## src/rtl/time_set_controller.sv

```systemverilog
// 24-hour BCD time-of-day keeper with a RUN / SET_HOURS / SET_MINUTES editing FSM.
// All outputs are registered, including the per-field blanking for the edit blink.
module time_set_controller #(
  parameter int INIT_HOURS   = 0,
  parameter int INIT_MINUTES = 0
) (
  input  logic       i_Clock,
  input  logic       i_Reset_n,
  input  logic       i_Mode_Pulse,
  input  logic       i_Inc_Pulse,
  input  logic       i_Tick_1Hz,
  output logic [1:0] o_Hours_Tens,
  output logic [3:0] o_Hours_Ones,
  output logic [2:0] o_Minutes_Tens,
  output logic [3:0] o_Minutes_Ones,
  output logic [2:0] o_Seconds_Tens,
  output logic [3:0] o_Seconds_Ones,
  output logic [1:0] o_Mode,
  output logic       o_Blank_Hours,
  output logic       o_Blank_Minutes
);

  typedef enum logic [1:0] {
    ST_RUN         = 2'b00,
    ST_SET_HOURS   = 2'b01,
    ST_SET_MINUTES = 2'b10
  } state_e;

  localparam logic [1:0] INIT_HT = 2'(INIT_HOURS / 10);
  localparam logic [3:0] INIT_HO = 4'(INIT_HOURS % 10);
  localparam logic [2:0] INIT_MT = 3'(INIT_MINUTES / 10);
  localparam logic [3:0] INIT_MO = 4'(INIT_MINUTES % 10);

  state_e     state_q, state_d;
  logic       phase_q, phase_d;
  logic [1:0] hrs_tens_q, hrs_tens_d;
  logic [3:0] hrs_ones_q, hrs_ones_d;
  logic [2:0] min_tens_q, min_tens_d;
  logic [3:0] min_ones_q, min_ones_d;
  logic [2:0] sec_tens_q, sec_tens_d;
  logic [3:0] sec_ones_q, sec_ones_d;
  logic       blank_h_q, blank_h_d;
  logic       blank_m_q, blank_m_d;

  // Hours advance 23 -> 00; returns {tens, ones}.
  function automatic logic [5:0] inc_hours(input logic [1:0] t, input logic [3:0] o);
    if (t == 2'd2 && o == 4'd3) return {2'd0, 4'd0};
    else if (o == 4'd9)         return {t + 2'd1, 4'd0};
    else                        return {t, o + 4'd1};
  endfunction

  // Minutes advance 59 -> 00; returns {wrap, tens, ones}, wrap marks the hour carry.
  function automatic logic [7:0] inc_minutes(input logic [2:0] t, input logic [3:0] o);
    if (o != 4'd9)      return {1'b0, t, o + 4'd1};
    else if (t != 3'd5) return {1'b0, t + 3'd1, 4'd0};
    else                return {1'b1, 3'd0, 4'd0};
  endfunction

  logic [7:0] min_inc;
  logic [5:0] hrs_inc;

  always_comb begin
    min_inc = inc_minutes(min_tens_q, min_ones_q);
    hrs_inc = inc_hours(hrs_tens_q, hrs_ones_q);
  end

  always_comb begin
    state_d    = state_q;
    phase_d    = phase_q;
    hrs_tens_d = hrs_tens_q;
    hrs_ones_d = hrs_ones_q;
    min_tens_d = min_tens_q;
    min_ones_d = min_ones_q;
    sec_tens_d = sec_tens_q;
    sec_ones_d = sec_ones_q;

    case (state_q)
      ST_RUN: begin
        phase_d = 1'b0;
        if (i_Tick_1Hz) begin
          if (sec_ones_q != 4'd9) begin
            sec_ones_d = sec_ones_q + 4'd1;
          end else begin
            sec_ones_d = 4'd0;
            if (sec_tens_q != 3'd5) begin
              sec_tens_d = sec_tens_q + 3'd1;
            end else begin
              sec_tens_d = 3'd0;
              {min_tens_d, min_ones_d} = min_inc[6:0];
              if (min_inc[7]) {hrs_tens_d, hrs_ones_d} = hrs_inc;
            end
          end
        end
        // A simultaneous tick is still applied above before leaving RUN.
        if (i_Mode_Pulse) state_d = ST_SET_HOURS;
      end

      ST_SET_HOURS: begin
        if (i_Mode_Pulse) begin
          state_d = ST_SET_MINUTES;
          phase_d = 1'b0;
        end else if (i_Inc_Pulse) begin
          {hrs_tens_d, hrs_ones_d} = hrs_inc;
          phase_d = 1'b0;
        end else if (i_Tick_1Hz) begin
          phase_d = ~phase_q;
        end
      end

      ST_SET_MINUTES: begin
        if (i_Mode_Pulse) begin
          state_d    = ST_RUN;
          phase_d    = 1'b0;
          sec_tens_d = 3'd0;
          sec_ones_d = 4'd0;
        end else if (i_Inc_Pulse) begin
          {min_tens_d, min_ones_d} = min_inc[6:0];
          phase_d = 1'b0;
        end else if (i_Tick_1Hz) begin
          phase_d = ~phase_q;
        end
      end

      default: begin
        state_d = ST_RUN;
        phase_d = 1'b0;
      end
    endcase

    blank_h_d = (state_d == ST_SET_HOURS) & phase_d;
    blank_m_d = (state_d == ST_SET_MINUTES) & phase_d;
  end

  always_ff @(posedge i_Clock or negedge i_Reset_n) begin
    if (!i_Reset_n) begin
      state_q    <= ST_RUN;
      phase_q    <= 1'b0;
      hrs_tens_q <= INIT_HT;
      hrs_ones_q <= INIT_HO;
      min_tens_q <= INIT_MT;
      min_ones_q <= INIT_MO;
      sec_tens_q <= 3'd0;
      sec_ones_q <= 4'd0;
      blank_h_q  <= 1'b0;
      blank_m_q  <= 1'b0;
    end else begin
      state_q    <= state_d;
      phase_q    <= phase_d;
      hrs_tens_q <= hrs_tens_d;
      hrs_ones_q <= hrs_ones_d;
      min_tens_q <= min_tens_d;
      min_ones_q <= min_ones_d;
      sec_tens_q <= sec_tens_d;
      sec_ones_q <= sec_ones_d;
      blank_h_q  <= blank_h_d;
      blank_m_q  <= blank_m_d;
    end
  end

  assign o_Hours_Tens    = hrs_tens_q;
  assign o_Hours_Ones    = hrs_ones_q;
  assign o_Minutes_Tens  = min_tens_q;
  assign o_Minutes_Ones  = min_ones_q;
  assign o_Seconds_Tens  = sec_tens_q;
  assign o_Seconds_Ones  = sec_ones_q;
  assign o_Mode          = state_q;
  assign o_Blank_Hours   = blank_h_q;
  assign o_Blank_Minutes = blank_m_q;

endmodule

```

## config.mk

```make
export PLATFORM = ihp-sg13g2
export DESIGN_NAME = time_set_controller
export DESIGN_NICKNAME = d
export VERILOG_FILES = /design/src/rtl/time_set_controller.sv
export SDC_FILE = /design/constraint.sdc
export NUM_CORES = 1
export LEC_CHECK = 0
export ABC_AREA = 1
export BUFFER_PORTS_ARGS = -buffer_cell sg13g2_buf_2
export CAP_MARGIN = 30
export CORE_MARGIN = 18
export CORE_UTILIZATION = 40
export CTS_BUF_LIST = sg13g2_buf_4 sg13g2_buf_8 sg13g2_buf_16
export DETAILED_ROUTE_END_ITERATION = 8
export GPL_ROUTABILITY_DRIVEN = 0
export GPL_TIMING_DRIVEN = 1
export PLACE_DENSITY = 0.72
export SETUP_SLACK_MARGIN = 0.5
export SKIP_LAST_GASP = 1
export SLEW_MARGIN = 0
export SYNTH_ARGS = -nofsm -noshare
export SYNTH_HDL_FRONTEND = slang
export SYNTH_SLANG_ARGS = --single-unit
```

## constraint.sdc

```tcl
create_clock -name i_Clock -period 2.5 [get_ports i_Clock]
set_input_delay 0.5 -clock i_Clock [delete_from_list [all_inputs] [get_ports i_Clock]]
set_output_delay 0.5 -clock i_Clock [all_outputs]
set_load 0.02 [all_outputs]
```

==> results of run 1 <==
cells by family after synthesis:
logic type / synth area share, %
simple gates: 31.27
buf+inv: 5.810
xor+xnor: 3.058
flops: 51.61
compound gates: 8.255
per-layer routing:
metal | vias to the layer above | GRT usage (%)
Metal5 | - | 0
Metal2 | 469 | 12.43
Metal1 | 620 | -
Metal4 | 0 | 0
Metal3 | 12 | 6.993
metrics by stage:
step                      instances  setup slack (ns)  utilization, %
after floorplan                 163             1.374               -
after global placement          194             1.238           45.91
after detailed placement        194             1.201           45.91
after CTS                       202             1.391           47.45
after global routing            202             1.248           47.45
final                           202             1.387           47.45
final cells by class:
| class | count | area (µm²) | share of cell area [%] |
|---|---|---|---|
| sequential | 25 | 1225 | 44.73 |
| multi-input combinational | 115 | 1011 | 36.91 |
| timing repair buffer | 31 | 275.8 | 10.07 |
| inverter | 23 | 137.9 | 5.036 |
| clock buffer | 5 | 72.58 | 2.651 |
| clock inverter | 3 | 16.33 | 0.5964 |
cells in the final DEF, fill, tap and decap left out:
master	n
sg13g2_inv_4	2
sg13g2_buf_1	3
sg13g2_a22oi_1	1
sg13g2_buf_4	5
sg13g2_inv_2	1
sg13g2_nor3_2	1
sg13g2_nand4_1	3
sg13g2_nand2b_1	2
sg13g2_dfrbpq_1	25
sg13g2_nor3_1	5
sg13g2_nand2_1	39
sg13g2_o21ai_1	12
sg13g2_inv_1	23
sg13g2_nor2b_1	3
sg13g2_xor2_1	1
sg13g2_a21o_1	1
sg13g2_and3_1	1
sg13g2_buf_2	28
sg13g2_nor2_1	14
sg13g2_nor2_2	2
sg13g2_nand2_2	6
sg13g2_nand3_1	13
sg13g2_a21oi_1	7
sg13g2_xnor2_1	4
state kept, by name, summed over array words and instances, names as in the netlist:
register	flops
o_Blank_Hours	1
o_Blank_Minutes	1
o_Hours_Ones	4
o_Hours_Tens	2
o_Minutes_Ones	4
o_Minutes_Tens	3
o_Mode	2
o_Seconds_Ones	4
o_Seconds_Tens	3
phase_q	1
critical path: stages:
cell	delay [ns]
sg13g2_buf_2	0.06
sg13g2_inv_1	0.07
sg13g2_o21ai_1	0.18
sg13g2_nand2_2	0.10
sg13g2_inv_1	0.12
sg13g2_nand2b_1	0.09
sg13g2_nand2_1	0.05
sg13g2_nor2_1	0.03
power groups by stage:
stage / logic (W) / clock network, W / registers (W)
after floorplan: 0.000259 / 0 / 0.000872
after global placement: 0.000478 / 0 / 0.000820
after detailed placement: 0.000479 / 0 / 0.000819
after CTS: 0.000480 / 0.000169 / 0.000814
after global routing: 0.000538 / 0.000185 / 0.000827
final: 0.000477 / 0.000163 / 0.000812
worst max-delay path by stage:
stage                                    endpoint  cells after the start
floorplan           o_Seconds_Tens[1]$_DFFE_PN0P_                      7
global placement    o_Seconds_Tens[1]$_DFFE_PN0P_                      8
detailed placement  o_Seconds_Tens[1]$_DFFE_PN0P_                      8
CTS                                     o_Mode[0]                      1
global route        o_Seconds_Tens[1]$_DFFE_PN0P_                      8
finish              o_Seconds_Tens[1]$_DFFE_PN0P_                      8
==> metrics.md, run 1 <==
| Metric | Value |
|---|---|
| Total power | ~0.0015 W |
| Floorplan die width | around 110 µm |
| Unrepaired setup endpoints after global routing | false |
| N_taps | 0 |
| Final Routed Wirelength | 3881 µm |
| Worst Reg-to-Reg Cells | 8 |
| Final-report max-slew violation count | 0 |
| Sequential area share after synthesis | 51.61% |
| Number of buffers inserted by post-CTS setup repair | 0 |
| Proportion of netlist area held by the largest area contributor | about half |
| Fraction of power consumed by the clock network | ~11% |
| Final hold viol count | 0 |
| Detailed Route Iter0 Violations | between 50 and 60 |
| Biggest area contributors in the synthesized netlist | sg13g2_dfrbpq_1 (52%), sg13g2_nand2_1 (12%), sg13g2_nand3_1 (5.0%) |
| VDD IR-drop max | 0.004023 V |
| Metal2 Routed Length | 2305 µm |
| Number of iterations in the first detailed-routing pass | 4 |
| Minimum period implied by the final worst setup slack | about 1.1 ns |
| Ranking of synthesized cells by instance count | sg13g2_nand2_1 (39), sg13g2_dfrbpq_1 (25), sg13g2_inv_1 (20) |
| Number of levels in the clock H-tree | 2 |
| Critical path launch point type | input port |
| Period utilization | 44.50% |
| Hold wc startpoint | o_Minutes_Tens[2]$_DFFE_PN0P_ |
| Setup skew after layout | between 0.005 and 0.006 ns |
| Reg-to-reg slack, setup | ~1.4 ns |
| Clock buffers created by TritonCTS | 5 |
| CP required | around 2.6 ns |
| Most area-hungry cell type in the Yosys netlist | sg13g2_dfrbpq_1 |
| Largest net degree at the start of global routing | 9 |
| Via count | 1101 |
| Worst-path maximum fanout | 5 |
| Sequential Power Share | about 56% |
| Post-route DRC | 0 |
| Clock tree root driver cell | sg13g2_buf_4 |
| Transition time at the pin with the least slew margin | 0.2227 ns |
| Ys Warns | 1 |
| Switching fraction of total power | between 30% and 40% |
| Die Span Y | approximately 110 µm |
| Outcome | finished, final reports clean |
| Launching element of the worst setup path | i_Mode_Pulse |
| Worst hold path cell count | 2 |
| Cts-stage hold buffer count | 0 |
| Register bit count reported by yosys | 25 |
| Worst max-slew margin expressed relative to the limit | roughly nine tenths |
| Hold endpoint | o_Minutes_Tens[2]$_DFFE_PN0P_ |
| Average footprint of a synthesized cell | roughly 15 µm² |
| Wire length of the first global-routing pass | ~6400 µm |
| Number of maximum-capacitance constraint violations | 0 |
| Worst flop-to-flop path endpoint | o_Seconds_Tens[1]$_DFFE_PN0P_ |
| Clock net sink count | 25 |
| Worst hold path class | flip-flop to flip-flop |
| Post-detail-place hpwl | 3104 µm |
| Overflow left after global routing | 0 |
| Latest clock arrival within the worst-skew pair | between 0.15 and 0.2 ns |
| Worst Setup End Kind | flip-flop |
| CTS tree | built |
| Die area | between 10000 and 15000 µm² |
| Aggregate global-route resource usage | under 10% |
| Clk pin slew, worst setup/hold paths | approximately 0.05 ns |
| Final antenna diode count | 0 |
| Fin Setup TNS | 0 ns |
| Instance area after placement | around 2600 µm² |
| Resize count post-CTS | 0 |
| Number of rows in the core area | 20 |
| Deepest clock path buffer count | 2 |
| Max Clk Rate | 898.8 MHz |
| Post-route worst hold slack | approximately 0.32 ns |
| Area Growth Syn to Fin | 15.37% |
| Cell internal power dissipation | ~0.00098 W |
| Vias in the first global route | 1123 |
| Number of filler instances in the final layout | 360 |
| Residual antenna-violating net count after detailed routing | 0 |
| Number of failing setup endpoints in the final timing report | 0 |
| Comb pwr share | around a third |
| Net switching power | roughly 0.00047 W |
| Routed via count divided by cell count | around 5.5 |
| Post-Synthesis Net Count | 168 |
| Leakage dissipation | 198.9 nW |
| Synthesized cell area | 2373 µm² |
| Arrival time at the worst endpoint | roughly 1.2 ns |
| Fraction of layout instances using a drive strength above 1 | ~22% |
| Antenna violations before repair | 0 |
| Net count reported at finish | 206 |
| Core Box Area | between 5000 and 6000 µm² |
| Power density over cell area | between 500 and 600 nW/µm² |
| Prevailing post-synth register cell | sg13g2_dfrbpq_1 |
| Final non-filler cell area | 2738 µm² |
| Category of the most critical setup path | input port to flip-flop |
| Initial cell density of the core | between 40% and 50% |
| Max-fanout violation count | 0 |
| Metal4 WL post-DR | 38 µm |
| Wire length on Metal3 | around 1500 µm |
| Count of pins on the block boundary | 29 |
| Post-synth cell types | 21 |
| Top-count cell post-synth | sg13g2_nand2_1 |
| Highest layer used for signal routing | Metal4 |
| Count of input and output buffers | 28 |
| WL/cell | ~19 µm |
| Post-Synthesis Cells | 163 |
| Reg-to-reg startpoint | o_Mode[0]$_DFF_PN0_ |
(Power assumes the default switching activity.)
==> run 2: changes to the inputs <==
ABC_AREA = 0   (was 1)
PLACE_DENSITY = 0.74   (was 0.72)
clock period = 0.98 ns   (was 2.5 ns; I/O delays follow)
==> run 2 against run 1 <==
Against the previous run: the flow now finishes with violations (setup timing); power grew to 3.8 times the previous value; critical path depth is 3 lower; wire length is 49% higher; register-to-register slack worse by 1.5 ns; utilization is 23 points higher; synthesized area is 5.1% higher; hold slack worse by 0.091 ns; global-route usage is 1.4 points higher; sequential cell count stayed put; non-clock buffer count is 72 higher; sequential share of layout area is 15 points lower; die area is 3.5% higher; largest cell class is now buffers; highest routed layer unchanged.
==> metrics.md, run 2 <==
| Metric | Value |
|---|---|
| Worst Reg-to-Reg Cells | 5 (-3) |
| Final non-filler cell area | 4209 µm² (+54%) |
| Outcome | finished with violations |
| CTS tree | built |
| Worst Slack Setup Final | -0.09486 ns (-1.482 ns) |
| Most frequent standard cell in the layout excluding fill and tap cells | sg13g2_buf_1 |
| Residual antenna-violating net count after detailed routing | 0 (unchanged) |
| Clock buffers created by TritonCTS | 5 (unchanged) |
| Net switching power | 0.001618 W (+240%) |
| Ranking of synthesized cells by instance count | sg13g2_dfrbpq_1 (25), sg13g2_nor2_1 (21), sg13g2_nand2b_1 (14) |
| Cell internal power dissipation | 0.003949 W (+300%) |
| VDD IR-drop max | 0.006375 V (+58%) |
| Worst Setup End Kind | flip-flop |
| Final-report max-slew violation count | 0 (unchanged) |
| Number of levels in the clock H-tree | 2 (unchanged) |
| Number of failing setup endpoints in the final timing report | 15 (+15) |
| Most area-hungry cell type in the Yosys netlist | sg13g2_dfrbpq_1 |
| Unrepaired setup endpoints after global routing | true |
| Final antenna diode count | 0 (unchanged) |
| Register bit count reported by yosys | 25 (unchanged) |
| CP required | 1.06 ns (-1.52 ns) |
| N_taps | 0 (unchanged) |
| Net count reported at finish | 267 (+30%) |
| Failing checks | setup timing |
| Biggest area contributors in the synthesized netlist | sg13g2_dfrbpq_1 (49%), sg13g2_nor2_1 (6.1%), sg13g2_nand2b_1 (5.1%) |
| Floorplan die width | 115.0 µm (+1.7%) |
| Clock net sink count | 25 (unchanged) |
| Aggregate global-route resource usage | 6.051% (+1.4 points) |
| Overflow left after global routing | 0 (unchanged) |
| Power density over cell area | 1323 nW/µm² (+150%) |
| Routed via count divided by cell count | 5.380 (-1.3%) |
| Sequential area share after synthesis | 49.09% (-2.5 points) |
| Reg-to-reg startpoint | o_Seconds_Ones[3]$_DFFE_PN0P_ |
| Area Growth Syn to Fin | 68.73% |
| Post-route DRC | 0 (unchanged) |
| Period utilization | 109.7% |
| Clk pin slew, worst setup/hold paths | 0.05 ns (about the same) |
| Final Routed Wirelength | 5777 µm (+49%) |
| Wire length on Metal3 | 2197 µm (+43%) |
| Comb pwr share | 53.5% (+21 points) |
| Average footprint of a synthesized cell | 16.20 µm² (+11%) |
| Antenna violations before repair | 0 (unchanged) |
| Synthesized cell area | 2495 µm² (+5.1%) |
| Vias in the first global route | 1437 (+28%) |
| Cts-stage hold buffer count | 0 (unchanged) |
| Clock tree root driver cell | sg13g2_buf_4 |
| Metal4 WL post-DR | 168 µm (+340%) |
| Category of the most critical setup path | flip-flop to flip-flop |
| Post-synth cell types | 32 (+52%) |
| Transition time at the pin with the least slew margin | 0.2267 ns (+0.003983 ns) |
| Post-route worst hold slack | 0.2319 ns (-0.09136 ns) |
| Post-Synthesis Cells | 154 (-5.5%) |
| Die Span Y | 115.0 µm (+1.7%) |
| Metal2 Routed Length | 3411 µm (+48%) |
| Max Clk Rate | slightly above 900 MHz |
| Number of rows in the core area | 20 (unchanged) |
| Setup skew after layout | 0.002202 ns (-0.003030 ns) |
| Minimum period implied by the final worst setup slack | ~1.1 ns |
| Reg-to-reg slack, setup | -0.09 ns (-1.51 ns) |
| Total power | 0.005567 W (+280%) |
| Count of input and output buffers | 28 (unchanged) |
| Via count | 1415 (+29%) |
| Number of maximum-capacitance constraint violations | 0 (unchanged) |
| Post-detail-place hpwl | 3700 µm (+19%) |
| Worst max-slew margin expressed relative to the limit | 90.96% (-0.16 points) |
| Critical path launch point type | flip-flop |
| Number of iterations in the first detailed-routing pass | 4 (unchanged) |
| Worst hold path class | input port to async pin |
| Core Box Area | 5951 µm² (+3.1%) |
| Final hold viol count | 0 (unchanged) |
| Post-route insts no fill | 263 (+30%) |
| FF/Latch Area | 1265 µm² (+3.3%) |
| Leakage dissipation | 154.4 nW (-22%) |
| Switching fraction of total power | 29.07% (-3.5 points) |
| Cell Count Post-Placement | 226 (+16%) |
| Latest clock arrival within the worst-skew pair | 0.19 ns (about the same) |
| Top-count cell post-synth | sg13g2_dfrbpq_1 |
| Worst-path maximum fanout | 5 (unchanged) |
| Die area | 13220 µm² (+3.5%) |
| Largest net degree at the start of global routing | 9 (unchanged) |
| Fraction of power consumed by the clock network | 7.5% (-3.7 points) |
| Deepest clock path buffer count | 2 (unchanged) |
| Prevailing post-synth register cell | sg13g2_dfrbpq_1 |
| Area of the multi-input gates | 1328 µm² (+31%) |
| Worst flop-to-flop path endpoint | o_Hours_Ones[2]$_DFFE_PN0P_ |
| Detailed Route Iter0 Violations | 105 (+98%) |
| Wire length of the first global-routing pass | 8812 µm (+37%) |
| Max-fanout violation count | 0 (unchanged) |
| Count of pins on the block boundary | 29 (unchanged) |
| Post-Synthesis Net Count | 159 (-5.4%) |
| Proportion of netlist area held by the largest area contributor | 49.09% (-2.5 points) |
| Ys Warns | 1 (unchanged) |
| Instance area after placement | 3124 µm² (+18%) |
| Fraction of layout instances using a drive strength above 1 | 44.11% (+22 points) |
| Sequential Power Share | 39.0% (-17 points) |
| WL/cell | 21.97 µm (+14%) |
| Number of filler instances in the final layout | 266 (-26%) |
| Arrival time at the worst endpoint | 1.15 ns (-0.04 ns) |
| Initial cell density of the core | 41.92% (+0.79 points) |
| Highest-count cells in the layout ignoring fill and taps | sg13g2_buf_1 (43), sg13g2_buf_8 (40), sg13g2_dfrbpq_2 (22) |
==> run 2: logic make-up (layout without fill, tap and decap cells) <==
group / after synthesis / in the layout / synth area share, %
flip-flops: 25 / 25 / 49.09
AND/OR/NAND/NOR: 79 / 79 / 29.67
buffers and inverters: 11 / 120 / 2.836
XOR/XNOR: 8 / 8 / 4.655
multiplexers: 4 / 4 / 2.909
AO/OA/AOI/OAI: 27 / 27 / 10.84
==> run 2: stage by stage <==
stage               setup TNS, ns  utilization [%]  worst slack, ns
detailed placement        -0.8106            52.50          -0.1018
global placement          -0.6428            52.50         -0.08955
floorplan                 -0.1678                -         -0.04157
finish                    -0.5880            70.73         -0.09486
CTS                       -0.2979            65.64         -0.04637
global route               -1.959            70.73          -0.1661
==> run 2: worst max-delay path, stage by stage, from the launching register on <==
cell             delay [ns]
sg13g2_dfrbpq_2        0.21
sg13g2_nand2_2         0.08
sg13g2_nor4_2          0.23
sg13g2_and4_1          0.23
sg13g2_o21ai_1         0.08
sg13g2_mux2_1          0.14
==> run 2: worst max path at each step <==
stage,from,to,cells after the start
2_1_floorplan,o_Mode[0]$_DFF_PN0_,o_Hours_Ones[2]$_DFFE_PN0P_,5
3_5_place_dp,i_Tick_1Hz,o_Hours_Ones[2]$_DFFE_PN0P_,6
5_1_grt,o_Seconds_Ones[3]$_DFFE_PN0P_,o_Hours_Ones[2]$_DFFE_PN0P_,5
4_1_cts,o_Minutes_Ones[2]$_DFFE_PN0P_,o_Hours_Ones[2]$_DFFE_PN0P_,5
3_3_place_gp,i_Tick_1Hz,o_Hours_Ones[2]$_DFFE_PN0P_,6
6_report,o_Seconds_Ones[3]$_DFFE_PN0P_,o_Hours_Ones[2]$_DFFE_PN0P_,5
==> run 2: area by class of cell <==
type                       instances  share of cell area, %
clock inverter                     3                 0.3879
clock buffer                       5                  1.724
inverter                           9                  1.164
sequential                        25                  30.04
multi-input combinational        118                  31.55
timing repair buffer             103                  35.13
==> run 2: repair_timing <==
item,4_1_cts,5_1_grt
endpoints found under the setup margin,49,49
gates resized for setup,62,37
pin swaps,19,17
setup buffers,20,9
gates cloned,0,0
hold endpoints to repair,0,0
==> run 2: routing by layer <==
metal   GRT usage [%]  share of wire, %  vias to the layer above
Metal2          16.67                59                      614
Metal4              0               2.9                        0
Metal5              0                 0                        -
Metal3          8.521                38                       37
Metal1              -                 -                      764
==> run 2: power by group through the flow <==
| stage | Sequential (W) | Clock [W] | Combinational, W |
|---|---|---|---|
| floorplan | 0.00234 | 0 | 0.000788 |
| global placement | 0.00209 | 0 | 0.00160 |
| detailed placement | 0.00210 | 0 | 0.00162 |
| CTS | 0.00213 | 0.000436 | 0.00257 |
| global route | 0.00220 | 0.000474 | 0.00319 |
| finish | 0.00217 | 0.000420 | 0.00298 |
